===== src/rtl/argmax_classifier.sv =====
// argmax_classifier: captures a signed vector when inputs_ready rises. It then
// scans the vector one element per clock to find the largest value and its
// index. The result is held with output_ready until the next capture.
//
// Ports:
//   clock        - single clock, rising edge
//   reset        - asynchronous, active-high
//   inputs_ready - level from the upstream layer; its rising edge triggers a capture
//   inputs       - NUM_INPUTS signed elements of DATA_WIDTH bits
//   class_index  - index of the maximum element (lowest index wins ties)
//   max_value    - value of the maximum element
//   output_ready - result valid; held until the next capture
//   busy         - high while scanning
module argmax_classifier #(
  parameter int unsigned DATA_WIDTH = 32,
  parameter int unsigned NUM_INPUTS = 10,
  localparam int unsigned INDEX_WIDTH = (NUM_INPUTS > 1) ? $clog2(NUM_INPUTS) : 1
) (
  input  logic                         clock,
  input  logic                         reset,
  input  logic                         inputs_ready,
  input  logic signed [DATA_WIDTH-1:0] inputs [NUM_INPUTS],
  output logic        [INDEX_WIDTH-1:0] class_index,
  output logic signed [DATA_WIDTH-1:0] max_value,
  output logic                         output_ready,
  output logic                         busy
);

  typedef enum logic [1:0] {
    ST_IDLE = 2'd0,
    ST_SCAN = 2'd1,
    ST_DONE = 2'd2
  } state_t;

  state_t                        r_state;
  logic                          r_prev_ready;
  logic signed [DATA_WIDTH-1:0]  r_buffer [NUM_INPUTS];
  logic signed [DATA_WIDTH-1:0]  r_best_value;
  logic        [INDEX_WIDTH-1:0] r_best_index;
  logic        [INDEX_WIDTH-1:0] r_scan_index;

  logic                          w_rise;
  logic signed [DATA_WIDTH-1:0]  w_scan_value;
  logic                          w_take;
  logic                          w_last;
  logic signed [DATA_WIDTH-1:0]  w_next_value;
  logic        [INDEX_WIDTH-1:0] w_next_index;

  // A level held high yields one trigger; prev is cleared by reset so a
  // high level at reset release counts as a rise.
  assign w_rise = inputs_ready & ~r_prev_ready;

  // Element under examination; a one-element build never scans.
  if (NUM_INPUTS > 1) begin : g_scan
    assign w_scan_value = r_buffer[r_scan_index];
  end else begin : g_single
    assign w_scan_value = r_buffer[0];
  end

  // Strict compare keeps the lowest index among equal maxima.
  assign w_take       = w_scan_value > r_best_value;
  assign w_next_value = w_take ? w_scan_value : r_best_value;
  assign w_next_index = w_take ? r_scan_index : r_best_index;
  assign w_last       = (r_scan_index == INDEX_WIDTH'(NUM_INPUTS - 1));

  // Capture / scan / hold state machine with registered outputs.
  always_ff @(posedge clock or posedge reset) begin
    if (reset) begin
      r_state      <= ST_IDLE;
      r_prev_ready <= 1'b0;
      r_best_value <= '0;
      r_best_index <= '0;
      r_scan_index <= '0;
      class_index  <= '0;
      max_value    <= '0;
      output_ready <= 1'b0;
      busy         <= 1'b0;
      for (int i = 0; i < int'(NUM_INPUTS); i++) begin
        r_buffer[i] <= '0;
      end
    end else begin
      r_prev_ready <= inputs_ready;
      case (r_state)
        ST_IDLE, ST_DONE: begin
          if (w_rise) begin
            r_buffer <= inputs;
            if (NUM_INPUTS == 1) begin
              // Nothing to compare: publish on the capture edge itself.
              class_index  <= '0;
              max_value    <= inputs[0];
              output_ready <= 1'b1;
              r_state      <= ST_DONE;
            end else begin
              r_best_value <= inputs[0];
              r_best_index <= '0;
              r_scan_index <= INDEX_WIDTH'(1);
              output_ready <= 1'b0;
              busy         <= 1'b1;
              r_state      <= ST_SCAN;
            end
          end
        end
        ST_SCAN: begin
          // Rises during the scan are ignored; the buffer stays frozen.
          if (w_last) begin
            class_index  <= w_next_index;
            max_value    <= w_next_value;
            output_ready <= 1'b1;
            busy         <= 1'b0;
            r_state      <= ST_DONE;
          end else begin
            r_best_value <= w_next_value;
            r_best_index <= w_next_index;
            r_scan_index <= r_scan_index + INDEX_WIDTH'(1);
          end
        end
        default: begin
          busy    <= 1'b0;
          r_state <= ST_IDLE;
        end
      endcase
    end
  end

endmodule

===== config.mk =====
export PLATFORM = asap7
export DESIGN_NAME = argmax_classifier
export DESIGN_NICKNAME = d
export VERILOG_FILES = /design/src/rtl/argmax_classifier.sv
export SDC_FILE = /design/constraint.sdc
export NUM_CORES = 1
export LEC_CHECK = 0
export ABC_CLOCK_PERIOD_IN_PS = 6080
export CORE_MARGIN = 1.5
export CORE_UTILIZATION = 50
export CORNER = WC
export CTS_CLUSTER_SIZE = 25
export DETAILED_ROUTE_END_ITERATION = 6
export DONT_BUFFER_PORTS = 1
export GPL_TIMING_DRIVEN = 0
export PLACE_DENSITY_LB_ADDON = 0.2
export REMOVE_ABC_BUFFERS = 1
export SYNTH_ARGS = -nofsm -noshare
export SYNTH_HDL_FRONTEND = slang
export SYNTH_SLANG_ARGS = --single-unit

===== constraint.sdc =====
# times in ps, capacitances in fF
create_clock -name clock -period 6080 [get_ports clock]
set_input_delay 608 -clock clock [delete_from_list [all_inputs] [get_ports clock]]
set_output_delay 608 -clock clock [all_outputs]
set_load 10 [all_outputs]

# After elaboration in Yosys (flattened, before gate mapping)
# Index checks and enable logic that the tools add are counted.
[totals]
output_inout_bits = 38
wordCells = 62
in_bits = 323
reg_bits = 401
[classes]
addsub = 1
n_lt_le_gt_ge = 2
n_reduce_logical = 8
bitwise_logic = 3
eq_ne = 6
muxes = 23
[op_table]
columns = ["cell", "count"]
rows = [
  ["2-to-1 mux 32 bit", 5],
  ["binary-select mux 32 bit (select 4 bit)", 1],
  ["case mux 32 bit (2 select lines)", 1],
  ["greater-than comparator 32 bit", 1],
  ["2-to-1 mux 4 bit", 5],
  ["case mux 4 bit (2 select lines)", 2],
  ["!= test 2 bit (second input constant)", 3],
  ["AND reduction 2 bit", 3],
  ["AND reduction 3 bit", 2],
  [">= comparator 5 bit (second input constant)", 1],
  ["inverter 4 -> 5 bit", 1],
  ["adder 4 x 1 -> 4 bit (second input constant)", 1],
  ["== test 4 bit (second input constant)", 1],
  ["2-to-1 mux 1 bit", 4],
  ["2-to-1 mux 2 bit", 2],
  ["case mux 1 bit (2 select lines)", 2],
  ["case mux 2 bit (2 select lines)", 1],
  ["== test 2 x 1 -> 1 bit (second input constant)", 1],
  ["== test 2 bit (second input constant)", 1],
  ["zero test 2 bit", 1],
  ["nonzero test 2 bit", 1],
  ["OR reduction 2 bit", 1],
  ["bitwise AND 1 bit", 1],
  ["inverter 1 bit", 1],
]

# Longest topological paths before layout
# Gate-level depths: netlist (run 1).
[logic_depth]
ltp_word = 8
mapped_depth = 18

# Worst setup path after synthesis (run 1)
# OpenSTA, ideal clock, no wires.
[synth_path]
path_type = "in2reg"
startpoint = "in inputs_ready"
endpoint = "reg r_scan_index[3]"
setup_slack_ps = 5164.9
path_stages = 5
setup_time_ps = 34.3
t_arrival_ps = 880.8
required_time_ps = 6045.7
path_cell_list = "NAND3x1 -> BUFx2 -> BUFx2 -> BUFx2 -> AND2x2"
[synth_between]
elab_chain_cells = 3
[synth_lines]
columns = ["element", "line_no", "source"]
rows = [
  ["from (decl)", "21", "input logic inputs_ready,"],
  ["bitwise AND 1 bit", "51", "assign w_rise = inputs_ready & ~r_prev_ready;"],
  ["!= test 2 bit (no line)", "n/a", ""],
  ["AND reduction 3 bit (no line)", "n/a", ""],
  ["to (signal assigned)", "114", "r_scan_index <= r_scan_index + INDEX_WIDTH'(1);"],
  ["to (decl)", "40", "logic [INDEX_WIDTH-1:0] r_scan_index;"],
]
# Every way passes these cells.
# A chain may end at the register's enable or synchronous reset.

# Worst setup path after layout (run 1)
[layout_path]
startpoint = "reg r_scan_index[0]"
endpoint = "reg r_best_value[7]"
[layout_between]
elab_chain_cells = 8
[layout_lines]
columns = ["element", "line_no", "source"]
rows = [
  ["inverter 4 -> 5 bit (implied by the code)", "55", "assign w_scan_value = r_buffer[r_scan_index];"],
  ["binary-select mux 32 bit (select 4 bit)", "55", ""],
  ["2-to-1 mux 32 bit (implied by the code) (2 in a row)", "55", ""],
  ["greater-than comparator 32 bit", "61", "assign w_take = w_scan_value > r_best_value;"],
  ["2-to-1 mux 32 bit", "62", "assign w_next_value = w_take ? w_scan_value : r_best_value;"],
  ["2-to-1 mux 32 bit", "105", "if (w_last) begin"],
  ["case mux 32 bit (2 select lines)", "83", "case (r_state)"],
  ["to (signal assigned)", "94", "r_best_value <= inputs[0];"],
  ["to (signal assigned)", "112", "r_best_value <= w_next_value;"],
  ["to (decl)", "38", "logic signed [DATA_WIDTH-1:0] r_best_value;"],
]
# Several ways; a longest one is shown, not always the timed one. The select of a mux whose other input is x is not followed.

==> results list, run 1 <==
- Slew Limit Fails: 0
- Clock tree synthesis selected as its root buffer the cell BUFx8.
- Commonest cells after routing, fill and taps aside: DFFASRHQNx1 (400), TIEHIx1 (400), NAND2x1 (334)
- Initial standard-cell utilization of the core: 50.6%
* TritonCTS clock tree: done
* Final hold violation count: 0
- Total Routed Length: 7920 um
- The count of buffers added on input and output ports is 0.
- Of the cells placed in the final design, the portion with a size suffix greater than 1 is 32.5%.
* CP startpoint kind: flip-flop
- After detailed routing, the number of vias per cell comes to 8.14.
- Die extent in y: 28.1 um
- Cells taking the most area after synthesis: DFFASRHQNx1 (48%), OA21x2 (10%), NAND2x1 (9.3%)
- The core region is 622 um^2.
- After detailed routing, the M4 layer carries 1030 um of wire.
- DP HPWL: 5990 um
- Setup repair after global routing left no endpoint under its margin.
- Instance count after placement with tap cells included: 2,592
- STA classifies the critical path endpoint as a flip-flop.
- FF/Latch Area: 152 um^2
- Share of Yosys cell area claimed by the top area cell type: 48.1%
- The largest total area in the synthesized netlist belongs to DFFASRHQNx1.
* Total Routing Usage GR: 11.6%
- Drt first-iter violations: 519
- Post-route ant nets: 0
- Dividing the detail-routed wire length by the instance count gives 3.00 um.
- Number of distinct library cell variants in the gate-level netlist after synthesis: 39
- Area enclosed by the die boundary: 790 um^2
* Hold Path Class: flip-flop to flip-flop
- Min Clock Period, post-route: 1364 ps
- In this run the tightest slew margin relative to its limit is 8.80%.
- Fraction of synthesis flops using an asynchronous set or reset pin: 100%
- Counting along the longest clock path gives a buffer depth of 3.
- Crit Path Class: flip-flop to flip-flop
- Counting flops and latches in the post-synthesis netlist gives 400.
- The tool flagged a number of max-cap violations equal to 0.
- Data on the critical path is required at its endpoint by 6176 ps.
- Clock net sink count: 400
- Sequential elements use 48.1% of the synthesized area.
- DRC viols: 0
* Multi-input logic area: 147 um^2
- In this run, CTS created clock tree buffers numbering 25.
* Die extent in x: 28.1 um
- Wire length of the first global-routing pass: 11,700 um
* Quantity of gates resized following cts: 0
- LEAKAGE: 3.48 uW
* Final Instance Count excl. Fillers: 2,637
- The via count of the first global-routing pass is 19,100.
- Layout fillers: 3,035
* WL M3: 3620 um
- The final layout contains 2,758 nets.
- Final worst-path cycle share: 22.4%
- Entering global routing, the biggest net connects 56 pins.
- Status: finished, final reports clean
* Mean cell area of the mapped netlist: 0.153 um^2
* Largest vdd supply drop: 362 uV
- Setup tns final: 0 ps
- H-tree depth: 1
* Synthesized instance count: 2,063
- Layout-stage area growth over the synthesis result: 13.7%
- Post-synthesis instance area: 315 um^2
* Final setup violation count: 0
* Hold buffer count at cts: 0
- For this block, wires on M2 add up to 2800 um.
- Clock latency reported for the late side of the worst-skew pair: 141 ps
- Achievable clock frequency: 733 MHz
- For this design the ratio of total power to cell area is 1130 mW/mm^2.
- Between clock sinks in the finished design, the worst skew comes to 17.3 ps.
* Number of placement rows: 92
* Clock slew seen by the registers of the worst setup and hold paths: 25 ps
- For the pin with the worst max-slew slack, the measured transition is 292 ps.
* Drt first pass iters: 4
- 0 antenna diodes ended up in the layout.
* GPL Wtd Cong: 0.576
- Top fanout value on the critical path: 55
- For this run the aggregate overflow at the end of global routing stands at 0.
- Summing over every cut layer, the via total after detailed routing is 21,500.
- Setup Fix Bufs, Post-CTS: 0
- For this run, the number of Yosys warnings is 1.
- Count of pins on the block boundary: 361
* Prevailing post-synth register cell: DFFASRHQNx1
- Worst EP arrival: 1460 ps
## final cells by class
type	count	area share, %
Clock inverter	6	0.203
Clock buffer	39	2.76
Multi-Input combinational cell	1400	40.9
Sequential cell	400	42.3
Tap cell	184	1.50
Inverter	101	1.28
Timing Repair Buffer	107	6.13
Tie cell	400	4.88
## worst max-delay path, cell delays in order, from the launching register on
cell	delay, ps
DFFASRHQNx1	126
BUFx6f	53
BUFx6f	36
BUFx6f	34
BUFx6f	35
BUFx6f	37
BUFx6f	34
INVx6	25
BUFx24	65
BUFx24	58
AO21x1	55
AO221x1	46
OA22x2	50
XNOR2x2	49
AND5x1	66
AND5x1	89
AO21x1	53
AO21x1	42
AO22x2	91
BUFx12f	57
OA21x2	86
OA22x2	57
## worst paths after layout
kind                                 start              end  slack, ps  cells after the start
max                        r_scan_index[0]  r_best_value[7]       4716                     21
min                          r_buffer[307]    r_buffer[307]         82                      1
max reg2reg                r_scan_index[0]  r_best_value[7]       4716                     21
min reg2reg                  r_buffer[307]    r_buffer[307]         82                      1
max in group asynchronous            reset    r_buffer[113]       5302                      6
min in group asynchronous            reset    r_buffer[194]        458                      1
## synth_stat cells, types with 31 or more instances
library cell,number
DFFASRHQNx1,400
OA21x2,324
OAI22x1,32
BUFx2,132
INVx1,100
AO221x1,31
AO21x1,169
NAND2x1,334
AO22x1,39
AND2x2,156
OR2x2,40
AOI22x1,44
## flip-flops by register name, indices dropped and copies added (netlist names)
| name | cells |
|---|---|
| r_buffer | 320 |
| max_value | 32 |
| r_best_value | 32 |
| class_index | 4 |
| r_best_index | 4 |
| r_scan_index | 4 |
| r_state | 2 |
| output_ready | 1 |
| r_prev_ready | 1 |
## metal layers
layer  vias to the layer above  GRT usage, %
M6                           0             0
M5                           8          4.11
M4                         278          4.68
M2                       12200          26.7
M1                        7430             -
M7                           -             0
M3                        1556          22.2
## metrics by stage
stage	power, uW	hold slack (ps)	worst slack, ps	cell area, um^2	utilization [%]
detailed placement	356	82.0	4778	348	55.9
finish	405	82.2	4716	358	57.6
global placement	389	82.1	782	325	52.3
CTS	405	82.3	4759	358	57.6
floorplan	346	79.2	1535	320	-
global route	418	83.9	4690	358	57.6
## where the power goes
part           switching (uW)  internal, uW  leakage, uW
Sequential               23.3           110         1.05
Clock                    21.8          26.8        0.218
Combinational             108           111         2.21
## cells by family after synthesis
group	after synthesis	share of synthesized area (%)
adder cells (fa/ha/maj)	4	0.167
flip-flops	400	48.1
XOR/XNOR	23	1.18
buffers and inverters	262	5.37
other	1	0.0139
AND/OR/NAND/NOR	606	17.0
AO/OA/AOI/OAI	767	28.1
Power figures use the tool's default switching activity.
==> inputs of run 2 (changes only) <==
--- a/config.mk
+++ b/config.mk
@@ -5,7 +5,7 @@
 export SDC_FILE = /design/constraint.sdc
 export NUM_CORES = 1
 export LEC_CHECK = 0
-export ABC_CLOCK_PERIOD_IN_PS = 6080
+export ABC_CLOCK_PERIOD_IN_PS = 1213
 export CORE_MARGIN = 1.5
 export CORE_UTILIZATION = 50
 export CORNER = WC
==> constraint.sdc (replaced) <==
# times in ps, capacitances in fF
create_clock -name clock -period 1213 [get_ports clock]
set_input_delay 121.3 -clock clock [delete_from_list [all_inputs] [get_ports clock]]
set_output_delay 121.3 -clock clock [all_outputs]
set_load 10 [all_outputs]
==> run 2 against run 1 <==
  * Non-clock buffer count rose by 305
  * Critical path depth fell by 4
  * Worst setup slack got worse by 4700 ps
  * Wire length rose by 4.2%
  * Utilization rose by 3.7 points
  * Sequential cell count did not move
  * Sequential share of layout area fell by 2.6 points
  * Design area rose by 6.5%
  * Sequential power rose to 5.0 times the previous value
  * Global-route usage rose by 0.49 points
  * Register-to-register slack got worse by 4700 ps
==> results list, run 2 (same netlist as run 1, synthesis figures left out) <==
- Max reg flops: 320
- Count of pins on the block boundary: 361
- The number of clock buffers added by TritonCTS is 25.
- Critical Path RT: 1308 ps
* Hold Crit Depth: 2
- Summed over all nets, wire length on M3 after detailed routing comes to 3970 um.
- The core region is 622 um^2.
* Crit Path Class: flip-flop to flip-flop
- Final hold violation count: 0
- In this design, the stage delay of the slowest critical-path cell is 191 ps.
* DR WL/cell: 2.80 um
- Entering global routing, the biggest net connects 56 pins.
- Setup violations remaining at the end of the flow were counted as 0.
- Overflow left after global routing: 0
- CTS Root Buffer Type: BUFx8
* Number of antenna repair diodes: 0
- Measured against its own limit, the worst slew margin works out to 11.0%.
* Max-cap violations: 0
- Total Routing Usage GR: 12.1%
- I/O Buffers: 0
* Commonest cells after routing, fill and taps aside: DFFASRHQNx1 (400), TIEHIx1 (400), NAND2x1 (334)
* Setup repair after global routing missed its margin: false
- In the final layout, the share of cells above drive strength 1 is 40.0%.
- Measured on the finished design, the core utilization comes to 61.3%.
- Walking the worst path, the cells encountered are AND2x2 > NAND2x1 > BUFx6f > BUFx6f > BUFx6f > OA22x2 > XNOR2x2 > AND5x1 > AND5x2 > AO21x1 > AO21x1 > AOI22x1 > BUFx6f > BUFx6f > AO21x2 > BUFx12f > AOI22x1.
- The run finished with clean final reports.
- After clock tree synthesis, the clock-pin slew on the worst setup and hold paths is 27 ps.
* Top fanout value on the critical path: 33
* Setup tns final: 0 ps
- In this run the static leakage power is 3.78 uW.
- The largest registers in the layout are r_buffer (320), max_value (32), r_best_value (32).
* Sum of M4 wire segment lengths after detailed routing: 1010 um
- For this block, wires on M2 add up to 2940 um.
- Cell mode on critical path: BUFx6f
- Die extent in y: 28.1 um
* Worst-case clock skew: 18.5 ps
* Family with the most delay on the worst path: simple AND/OR/NAND/NOR gates
- Reg-to-reg setup timing slack: 20 ps
- Post-route ant nets: 0
- For this design, the slowest cell found on the critical path is DFFASRHQNx1.
- The first global-routing pass estimated 12,300 um of wire.
* TritonCTS clock tree: done
- Worst EP arrival: 1287 ps
* Critical path buffer and inverter count: 6
- Clock tree synthesis found a total of 400 sinks.
- Drt first-iter violations: 674
- STA classifies the critical path endpoint as a flip-flop.
- More flip-flops sit in one register than any other, and that register is r_buffer.
- Drt first pass iters: 4
- Initial standard-cell utilization of the core: 50.6%
* Depth of the most critical reg-to-reg path: 17
- The net count of the finished layout is 3,063.
- The worst hold path begins at inputs[68].
- The startpoint identified for the worst register-to-register timing path is r_scan_index[1].
- Power Density: 5360 mW/mm^2
- Clock latency reported for the late side of the worst-skew pair: 142 ps
- Min Clock Period, post-route: 1193 ps
- Die extent in x: 28.1 um
- Routability-driven placement finished with a final weighted congestion of 0.576.
- In this run the core area contains 92 standard-cell rows.
* Routed via count divided by cell count: 7.84
- Slew at the pin with the worst max-slew slack: 285 ps
- The via count of the first global-routing pass was 21,000.
- CTS built an H-tree with a depth of 1.
* Largest vdd supply drop: 1790 uV
* Final worst-path cycle share: 98.3%
- Area enclosed by the die boundary: 790 um^2
- For hold timing, the worst endpoint is r_buffer[68].
- After detailed routing, the number of remaining DRC violations is 0.
* DP HPWL: 5990 um
- The final max-slew violation count came to 0.
- Summing over every cut layer, the via total after detailed routing is 23,100.
- In this run the worst hold path is classified as primary input to flip-flop.
- Achievable clock frequency: 838 MHz
- The worst register-to-register path ends at r_best_value[27].
- The clock passes through at most 3 buffers.
- Layout-stage area growth over the synthesis result: 21.1%
* CP startpoint kind: flip-flop
* Total Routed Length: 8250 um
[run 2: changes by cell type in the layout (fill, tap and decap cells not counted), sizes merged]
| cell | delta |
|---|---|
| CKINVDC | +1 |
| BUF | +305 |
| INV | -1 |
[run 2: how the worst max path moves through the flow]
stage               cells after the start             from  slack, ps          endpoint
global route                           17  r_scan_index[1]          3  r_best_value[10]
floorplan                               5     inputs_ready      -2845   r_best_index[0]
CTS                                    23  r_scan_index[0]          2  r_best_value[18]
detailed placement                     21  r_scan_index[0]        -89   r_best_value[8]
global placement                        3     inputs_ready      -3598     r_buffer[289]
finish                                 17  r_scan_index[1]         20  r_best_value[27]
[run 2: power breakdown]
part	switching [uW]	internal (uW)
Combinational	556	573
Sequential	117	550
Clock	110	135
[run 2: what timing repair did]
item | 4_1_cts | 5_1_grt
resized for setup | 2 | 1
endpoints found under the hold margin | 321 | 0
cloned | 2 | 1
pin swaps | 1 | 1
setup buffers | 3 | 0
hold buffers | 300 | 0
setup endpoints to repair | 62 | 53
[run 2: through the flow]
step	setup WS (ps)	area [um^2]	total power (uW)	hold WS, ps	cells
6_report	20.3	382	2040	11.5	2942
5_1_grt	2.91	382	2110	3.35	2942
4_1_cts	1.86	382	2040	4.87	2942
3_5_place_dp	-89.4	348	1770	82.0	2592
3_3_place_gp	-3598	325	1900	82.1	2485
2_1_floorplan	-2845	320	1720	79.2	2301
[run 2: final cells by class]
class,instances,area (um^2)
tie,400,17.5
sequential,400,152
multi-input combinational,1400,147
clock buffer,39,9.89
inverter,101,4.83
tap,184,5.37
fill,2974,241
timing repair buffer,412,44.6
clock inverter,6,0.729
[run 2: per-layer routing]
metal | track usage [%] | vias up | part of all wire [%]
M6 | 0 | 0 | 0.085
M2 | 28.8 | 13000 | 36
M3 | 24.5 | 1739 | 48
M1 | - | 8040 | -
M7 | 0 | - | 0
M4 | 3.37 | 255 | 12
M5 | 2.96 | 4 | 4.0
==> inputs of run 3 (changes only) <==
--- a/config.mk
+++ b/config.mk
@@ -6,6 +6,7 @@
 export NUM_CORES = 1
 export LEC_CHECK = 0
 export ABC_CLOCK_PERIOD_IN_PS = 1213
+export CORE_ASPECT_RATIO = 1.2
 export CORE_MARGIN = 1.5
 export CORE_UTILIZATION = 50
 export CORNER = WC
==> run 3 against run 2 <==
  * Global-route usage decreased by 0.20 points
  * Critical path depth decreased by 1
  * Utilization decreased by 0.27 points
  * Highest routed layer is now M5
  * Largest power group unchanged
  * Sequential power about the same
  * Clock skew decreased by 2.7 ps
  * Final cell count increased by 0.54%
==> results list, run 3 (same netlist as run 1, synthesis figures left out) <==
- The first TritonRoute pass finished after 4 iterations.
- Worst-case clock buffer depth: 3
* I/O Buffers: 0
- Across every metal layer, demand over resource in global routing totals 11.9%.
- After clock tree synthesis, the clock-pin slew on the worst setup and hold paths is 23 ps.
* Power Density: 5310 mW/mm^2
- Leading registers by flop count: r_buffer (320), max_value (32), r_best_value (32)
- The die is 25.9 um wide.
- Count of pins on the block boundary: 361
- STA classifies the critical path endpoint as a flip-flop.
- Family with the most delay on the worst path: compound AO/OA/AOI/OAI gates
* Top fanout value on the critical path: 14
- Across all layers, the routed design uses 22,800 vias.
- Traced cell by cell, the critical path runs through NOR2x1 > BUFx6f > BUFx6f > AO221x1 > OA22x2 > XNOR2x2 > AND5x1 > AND5x1 > AO21x1 > AO21x1 > AOI22x1 > BUFx6f > BUFx6f > AO21x2 > BUFx12 > AOI22x1.
- Detailed placement ended at an HPWL of 5920 um.
- The core region is 624 um^2.
- Status: finished, final reports clean
- Worst reg2reg startpoint: r_scan_index[2]
- The via count of the first global-routing pass came to 20,900.
* Clock latency reported for the late side of the worst-skew pair: 139 ps
- Number of placement rows: 101
* CTS Root Buffer Type: BUFx8
- Together, buffers and inverters on the worst path number 5.
- The library cells used most frequently in the layout, excluding fill and tap cells, are DFFASRHQNx1 (400), TIEHIx1 (400), NAND2x1 (334).
- Final worst-path cycle share: 96.6%
- CP startpoint kind: flip-flop
- Slew at the pin with the worst max-slew slack: 254 ps
- Worst-case clock skew: 15.9 ps
* Achievable clock frequency: 853 MHz
- Clock tree synthesis found a total of 400 sinks.
- The finished layout holds 2,958 standard cells, fillers aside.
- Die extent in y: 30.5 um
- Hold path startpoint: inputs_ready
- At the end of routability-driven placement, the weighted congestion stood at 0.588.
- In this run the number of H-tree levels came out at 1.
* DR WL/cell: 2.74 um
* Nets: 3,062
- TritonCTS built the clock tree.
- Min Hold Slack: 14.0 ps
- LEAKAGE: 3.77 uW
- STA puts the critical path data required time at 1306 ps.
* Area of all placed cells without fillers: 381 um^2
- Wire length of the first global-routing pass: 12,100 um
* DRC viols: 0
- Of the cells placed in the final design, the portion with a size suffix greater than 1 is 39.9%.
- From synthesis to final layout, the design area changed by 20.9%.
- Min Clock Period, post-route: 1172 ps
* Beginning of the critical path: r_scan_index[2]
* Max-cap violations: 0
- The worst hold path belongs to the class primary input to flip-flop.
- Sum of internal, switching and leakage power: 2020 uW
- The register with the most flip-flops in the layout has 320 of them.
- Maximum number of pins on one net before global-route repair: 41
- Slew Limit Fails: 0
* Largest vdd supply drop: 2430 uV
- The largest single stage delay on the critical path is 187 ps.
* Relative slew slack: 20.6%
- Ranked by flip-flop count, first place goes to r_buffer.
- The slowest stage of the critical path is the DFFASRHQNx1 cell.
- In this run, CTS created clock tree buffers numbering 24.
- Setup repair after global routing missed its margin: false
* Area enclosed by the die boundary: 791 um^2
- Cell mode on critical path: BUFx6f
- The routed design has 8110 um of wire.
- By startpoint and endpoint, the worst setup path is classified as flip-flop to flip-flop.
- The hold violation count in the final report is 0.
* Post-route ant nets: 0
- Final setup violation count: 0
- Number of antenna repair diodes: 0
- The total overflow left after global routing is 0.
* Worst EP arrival: 1265 ps
- DP Area: 349 um^2
- Initial standard-cell utilization of the core: 50.5%
* Instance count after placement with tap cells included: 2,611
- Routed via count divided by cell count: 7.72
- Drt first-iter violations: 514
==> run 3: worst paths after layout <==
path / end / slack (ps) / depth (start not counted)
max: r_best_value[28] / 41 / 16
min: r_prev_ready / 14 / 2
max reg2reg: r_best_value[28] / 41 / 16
min reg2reg: r_buffer[305] / 82 / 1
max in group asynchronous: r_buffer[238] / 903 / 7
min in group asynchronous: r_buffer[128] / 29 / 3
==> run 3: routing by layer <==
| metal | vias to the layer above | wire, um | track usage, % |
|---|---|---|---|
| M7 | - | 0 | 0 |
| M6 | 0 | 0 | 0 |
| M5 | 0 | 331 | 3.04 |
| M4 | 246 | 970 | 3.29 |
| M3 | 1676 | 3930 | 24.2 |
| M2 | 12900 | 2880 | 28.1 |
| M1 | 8036 | - | - |
==> run 3: what timing repair did <==
item	CTS	global route
endpoints found under the hold margin	304	0
endpoints found under the setup margin	19	11
hold buffers	299	0
gates resized for setup	3	0
pin swaps	0	0
setup buffers	4	1
==> run 3: worst register-to-register path, stage delays in order, from the launching register on <==
cell,delay [ps]
DFFASRHQNx1,187
NOR2x1,120
BUFx6f,64
BUFx6f,41
AO221x1,56
OA22x2,53
XNOR2x2,54
AND5x1,68
AND5x1,83
AO21x1,50
AO21x1,41
AOI22x1,48
BUFx6f,51
BUFx6f,38
AO21x2,71
BUFx12,70
AOI22x1,34
==> run 3: power by group <==
group | internal [uW] | switching, uW
clock | 128 | 108
combinational | 568 | 552
sequential | 550 | 114
==> run 3: stage by stage <==
stage               setup TNS, ps  setup WS [ps]  utilization, %
floorplan                -1326910          -2845               -
global placement         -1817210          -3631            52.2
global route                    0           4.19            61.0
finish                          0           40.8            61.0
detailed placement           -370          -36.2            55.8
CTS                             0           19.6            61.0
==> run 3: final cells by class <==
type	count	area (um^2)
clock buffers	38	9.43
clock inverters	5	0.671
fillers	3059	243
inverters	101	4.61
multi-input cells	1400	147
flip-flops and latches	400	152
well taps	202	5.89
tie cells	400	17.5
repair buffers	412	44.5
